File: src/rtl/buff_uart_tx_arbiter.sv
// Purpose : round-robin arbiter that hands the UART transmit FIFO to one requester for a whole burst.
// Latency : req in IDLE -> grant and first write the next cycle; two dead cycles (RELEASE, IDLE) between bursts.
// Backpr. : tx_fifo_not_full low stalls the burst in place (no write, no ack, grant held, no timeout).
//
// Ports:
//   clock, resetn          - single clock, synchronous active-low reset
//   req, burst_len         - per-requester level request and word count (slice i at i*len_width)
//   req_data               - per-requester current word (slice i at i*width)
//   grant, word_ack        - one-hot ownership / per-word accept pulse (next word due next cycle)
//   uart_address, uart_write_enable, uart_data, tx_fifo_not_full - UART transmit FIFO side
//   busy, bursts_done      - not-IDLE flag and wrapping count of completed bursts
module buff_uart_tx_arbiter #(
  parameter int width          = 8,
  parameter int address_width  = 4,
  parameter int tx_address     = 1,
  parameter int num_requesters = 4,
  parameter int len_width      = 4
) (
  input  logic                                clock,
  input  logic                                resetn,
  input  logic [num_requesters-1:0]           req,
  input  logic [num_requesters*len_width-1:0] burst_len,
  input  logic [num_requesters*width-1:0]     req_data,
  output logic [num_requesters-1:0]           grant,
  output logic [num_requesters-1:0]           word_ack,
  output logic [address_width-1:0]            uart_address,
  output logic                                uart_write_enable,
  output logic [width-1:0]                    uart_data,
  input  logic                                tx_fifo_not_full,
  output logic                                busy,
  output logic [15:0]                         bursts_done
);

  localparam int iw = (num_requesters > 1) ? $clog2(num_requesters) : 1;

  localparam logic [1:0] IDLE    = 2'd0;
  localparam logic [1:0] SEND    = 2'd1;
  localparam logic [1:0] RELEASE = 2'd2;

  logic [1:0]           state;
  logic [iw-1:0]        grant_idx;
  logic [iw-1:0]        ptr;
  logic [len_width-1:0] remaining;

  logic [len_width-1:0] len_arr  [num_requesters];
  logic [width-1:0]     data_arr [num_requesters];
  logic [num_requesters-1:0] elig;

  logic          pick_vld;
  logic [iw-1:0] pick_idx;
  logic [iw-1:0] cand;
  int            pick_j;
  logic          in_send;

  for (genvar i = 0; i < num_requesters; i++) begin : g_slice
    assign len_arr[i]  = burst_len[i*len_width +: len_width];
    assign data_arr[i] = req_data[i*width +: width];
    // A zero-length request would never complete, so it is simply not a candidate.
    assign elig[i]     = req[i] && (len_arr[i] != '0);
  end

  // Scan from the priority pointer upward with wrap. Iterating from the far end
  // downward lets the closest eligible index overwrite the others.
  always_comb begin
    pick_vld = 1'b0;
    pick_idx = '0;
    pick_j   = 0;
    cand     = '0;
    for (int k = num_requesters - 1; k >= 0; k--) begin
      pick_j = int'(ptr) + k;
      if (pick_j >= num_requesters) pick_j = pick_j - num_requesters;
      cand = iw'(pick_j);
      if (elig[cand]) begin
        pick_vld = 1'b1;
        pick_idx = cand;
      end
    end
  end

  assign in_send = (state == SEND);

  // Dropping req mid-burst suppresses the write in that same cycle (abort).
  assign uart_write_enable = in_send && tx_fifo_not_full && req[grant_idx];
  assign uart_data         = in_send ? data_arr[grant_idx] : '0;
  assign word_ack          = uart_write_enable ? grant : '0;
  assign uart_address      = in_send ? address_width'(tx_address) : '0;
  assign busy              = (state != IDLE);

  always_ff @(posedge clock) begin
    if (!resetn) begin
      state       <= IDLE;
      grant       <= '0;
      grant_idx   <= '0;
      remaining   <= '0;
      ptr         <= '0;
      bursts_done <= '0;
    end else begin
      case (state)
        IDLE: begin
          if (pick_vld) begin
            state     <= SEND;
            grant     <= num_requesters'(1) << pick_idx;
            grant_idx <= pick_idx;
            // Length is captured here; later changes to burst_len are ignored.
            remaining <= len_arr[pick_idx];
          end
        end
        SEND: begin
          if (!req[grant_idx]) begin
            state <= RELEASE;
            grant <= '0;
          end else if (uart_write_enable) begin
            remaining <= remaining - 1'b1;
            if (remaining == len_width'(1)) begin
              bursts_done <= bursts_done + 16'd1;
              state       <= RELEASE;
              grant       <= '0;
            end
          end
        end
        RELEASE: begin
          state <= IDLE;
          ptr   <= (grant_idx == iw'(num_requesters - 1)) ? '0 : grant_idx + iw'(1);
        end
        default: begin
          state <= IDLE;
          grant <= '0;
        end
      endcase
    end
  end

endmodule

File: config.mk
export PLATFORM = ihp-sg13g2
export DESIGN_NAME = buff_uart_tx_arbiter
export DESIGN_NICKNAME = d
export VERILOG_FILES = /design/src/rtl/buff_uart_tx_arbiter.sv
export SDC_FILE = /design/constraint.sdc
export NUM_CORES = 1
export LEC_CHECK = 0
export BUFFER_PORTS_ARGS = -buffer_cell sg13g2_buf_4
export CAP_MARGIN = 20
export CORE_ASPECT_RATIO = 1.1
export CORE_MARGIN = 20
export CORE_UTILIZATION = 50
export CTS_CLUSTER_DIAMETER = 120
export DETAILED_ROUTE_END_ITERATION = 12
export GPL_TIMING_DRIVEN = 0
export PLACE_DENSITY = 0.82
export SYNTH_ARGS = -nofsm -noshare
export SYNTH_HDL_FRONTEND = slang
export SYNTH_SLANG_ARGS = --single-unit
export TNS_END_PERCENT = 5
File: constraint.sdc
create_clock -name clock -period 1.8 [get_ports clock]
set_input_delay 0.27 -clock clock [delete_from_list [all_inputs] [get_ports clock]]
set_output_delay 0.27 -clock clock [all_outputs]
set_load 0.05 [all_outputs]
==> flow_metrics.tcl <==
set metrics [dict create \
    status "complete, no violations" \
    hold-path-endpoint "bursts_done[5]" \
    floorplan.io_pins 93 \
    via_cell_ratio 5.37 \
    taps 0 \
    max_cap_violations 0 \
    path_cells "buf_8 -> buf_1 -> buf_1 -> mux4_1 -> and2_1 -> buf_4" \
    reg2reg_slack_ns 0.16 \
    wl_per_cell_um 25.2 \
    critical_path_required_ns 1.53 \
    skew_ns 0.00336 \
    cp_top_family "buffers and inverters" \
    timing_max_transition_violations_final 0 \
    global_route.usage.total_pct 8.08 \
    metal4WireLength_um 128 \
    critical_path.endpoint_type "primary output" \
    wp_buf_inv 4 \
    clkSinkCount 30 \
    p_seq_share_pct 55.0 \
    critical_path.startpoint_type "flip-flop" \
    metal3WireLength_um 3250 \
    postSynthCellCount 213 \
    period_minus_slack_ns 1.69 \
    grt_pass1_wl_um 13200 \
    post-dp-hpwl_um 7650 \
    maximum_number_of_pins_on_one_net_before_global_route_repair 9 \
    clkLatencyLatePin_ns 0.22 \
    cts_buffers 9 \
    critical-path-top-cell-by-count "sg13g2_buf_1" \
    firstDrtPassIters 4 \
    hold_buf_cts 0 \
    clkPwrFrac_pct 19.1 \
    power.internal_uw 1360 \
    post-route-period-util_pct 93.7 \
    routed_antenna_nets 0 \
    dpl_cell_area_um2 5170 \
    wirelength_metal2_um 5440 \
    setup.worst_path.class "flip-flop to primary output" \
    crit_path_max_fanout 8 \
    detail_route.wirelength_um 8820 \
    fraction_of_layout_instances_using_a_drive_strength_above_1_pct 30.0 \
    first_iter_violations 97 \
    ctsRootBufferMaster "sg13g2_buf_4" \
    synth_warnings 1 \
    area_fraction_in_compound_gates_after_synthesis_pct 7.69 \
    floorplan.die.height_um 129 \
    ir_drop_v 0.00240 \
    muxShareOfSynthArea_pct 14.2 \
    hold_violations 0 \
    min_delay_path_depth 2 \
    cellPowerDensity_nw_per_um2 334 \
    postCtsSetupRepairBufs 0 \
    ctsResizeCount 0 \
    die_area_um2 15600 \
    clock_pin_slew_reported_for_the_worst_setup_and_hold_paths_after_clock_tree_synthesis_ns 0.04 \
    syn_area_per_cell_um2 16.9 \
    dominant_combinational_cell_family_by_area_after_synthesis "simple AND/OR/NAND/NOR gates" \
    detail_route.drc_violations 0 \
    antenna_found_initial 0 \
    placement_rows 22 \
    insertedDiodeCount 0 \
    leakage_uw 0.124 \
    combinationalPowerShare_pct 25.8 \
    die_x_um 121 \
    maxClockFrequency_ghz 0.593 \
    cts_tree "done" \
    finalSetupViolCount 0 \
    min_path_type "input port to flip-flop" \
    worstReg2RegEnd "bursts_done[4]" \
    cts.path.max_buffers 2 \
    final_cell_area_um2 5310 \
    timing.critical_path.slowest_stage_cell "sg13g2_buf_1" \
    overflow 0 \
    synthToLayoutAreaGrowth_pct 47.2 \
    vias 1881 \
    layout.core_utilization_pct 79.2 \
    finalWeightedCongestion 0.544 \
    synth-seq-area-share_pct 40.7 \
    timing.critical_path.slowest_cell_delay_ns 0.31 \
    start_util_pct 53.8 \
    mappedNetlistArea_um2 3610 \
    min_from "resetn" \
    ys_types 33 \
    total_switching_power_uw 409 \
    max_slew.worst_pin.slew_ns 0.319 \
    switching_share_pct 23.1 \
    grt_setup_unrepaired "false" \
    core-area_um2 6710 \
    final_net_count 405 \
    reg2reg_from "grant_idx[0]" \
    timing.setup.tns_ns 0 \
    timing.critical_path.arrival_ns 1.42 \
    first_global_vias 1913 \
    htreeDepth 3 \
    synth_seq_cells 30 \
    synth-xor-area-share_pct 6.04 \
    ff2ff_path_depth 10 \
    drv_fanout 0 \
    port-buffer-count 89 \
    post_synth_and_or_nand_nor_area_fraction_pct 26.1 \
    max-slew-margin-rel_pct 87.3 \
]
[routing by layer]
| layer | up-vias | part of all wire (%) | GRT usage [%] |
|---|---|---|---|
| Metal5 | - | 0 | 0 |
| Metal4 | 0 | 1.5 | 0 |
| Metal3 | 33 | 37 | 10.7 |
| Metal2 | 819 | 62 | 23.2 |
| Metal1 | 1029 | - | - |
[cell usage after synthesis (all sizes together)]
library cell  instances  area share, %
tielo                 1           0.20
nor3                  3           0.75
a21oi                12            3.2
mux2                  1           0.50
tiehi                 1           0.20
nand2                13            2.7
xnor2                 6            2.4
a22oi                 8            2.4
and2                 18            4.5
buf                  14            3.8
or3                   1           0.35
inv                   7            1.1
o21ai                 7            1.8
or4                   4            1.6
a21o                  1           0.35
nor2b                 3           0.86
xor2                  9            3.6
nor4                  3            1.2
and4                  1           0.40
nor2                 31            6.2
nand2b                5            1.3
or2                   2           0.50
mux4                 13             14
and3                  6            2.1
nand4                 5            1.5
dfrbpq               30             41
nand3                 8            2.0
[registers in the layout, summed over array words and instances, names as in the netlist]
signal / cells
bursts_done: 16
grant: 4
grant_idx: 2
ptr: 2
remaining: 4
state: 2
[through the flow]
| step | std cells | worst slack, ns | total power [uW] | hold slack, ns |
|---|---|---|---|---|
| floorplan | 244 | 0.232 | 1270 | 0.278 |
| global placement | 333 | 0.160 | 1430 | 0.301 |
| detailed placement | 339 | 0.113 | 1440 | 0.314 |
| CTS | 350 | 0.0922 | 1780 | 0.220 |
| global route | 350 | 0.0112 | 1840 | 0.210 |
| finish | 350 | 0.114 | 1770 | 0.228 |
[cell families (layout without fill, tap and decap cells)]
family,Yosys count,after routing
other,2,33
and+or+nand+nor,103,103
muxes,14,14
buffers and inverters,21,127
xor gates and xnor gates,15,15
AOI/OAI and AO/OA,28,28
DFF,30,30
[area by class of cell]
cell class,instances,area (um^2)
clock buffers,9,131
inverters,7,38.1
clock inverters,2,10.9
repair buffers,95,1340
plain buffers,14,136
fillers,306,1400
multi-input cells,160,1950
tie cells,33,240
flip-flops and latches,30,1470
[cells in the final DEF, fill, tap and decap left out]
master | Yosys | final
sg13g2_and2_1 | 18 | 18
sg13g2_buf_2 | 1 | 1
sg13g2_xor2_1 | 9 | 9
sg13g2_a21oi_1 | 11 | 11
sg13g2_or3_1 | 1 | 1
sg13g2_nand3_1 | 8 | 8
sg13g2_dfrbpq_1 | 30 | 30
sg13g2_and4_1 | 1 | 1
sg13g2_xnor2_1 | 6 | 6
sg13g2_nand4_1 | 5 | 5
sg13g2_or2_1 | 2 | 2
sg13g2_tielo | 1 | 3
sg13g2_buf_8 | 2 | 2
sg13g2_nand2b_1 | 5 | 5
sg13g2_tiehi | 1 | 30
sg13g2_a21o_1 | 1 | 1
sg13g2_a21oi_2 | 1 | 1
sg13g2_nor2b_2 | 1 | 1
sg13g2_nor3_1 | 3 | 3
sg13g2_and3_1 | 6 | 6
sg13g2_o21ai_1 | 7 | 7
sg13g2_mux2_1 | 1 | 1
sg13g2_nor2b_1 | 2 | 2
sg13g2_nand2_2 | 1 | 1
sg13g2_nand2_1 | 12 | 12
sg13g2_buf_4 | 0 | 98
sg13g2_buf_1 | 11 | 17
sg13g2_inv_1 | 7 | 9
sg13g2_mux4_1 | 13 | 13
sg13g2_or4_1 | 4 | 4
sg13g2_nor2_1 | 31 | 31
sg13g2_a22oi_1 | 8 | 8
sg13g2_nor4_2 | 1 | 1
sg13g2_nor4_1 | 2 | 2
[power by group through the flow]
| stage | combinational (uW) | sequential (uW) | clock [uW] |
|---|---|---|---|
| global placement | 443 | 984 | 0 |
| detailed placement | 456 | 986 | 0 |
| CTS | 457 | 976 | 348 |
| finish | 458 | 976 | 339 |
| global route | 489 | 979 | 375 |
| floorplan | 280 | 991 | 0 |
[worst max path at each step]
| stage | from | endpoint | slack, ns | depth (start not counted) |
|---|---|---|---|---|
| finish | grant_idx[0] | uart_data[2] | 0.11 | 6 |
| global route | grant_idx[0] | uart_data[2] | 0.01 | 6 |
| CTS | grant_idx[0] | uart_data[6] | 0.09 | 6 |
| detailed placement | req[2] | bursts_done[4] | 0.11 | 10 |
| global placement | req[2] | bursts_done[15] | 0.16 | 9 |
| floorplan | bursts_done[1] | bursts_done[15] | 0.23 | 8 |
(Power assumes the default switching activity.)
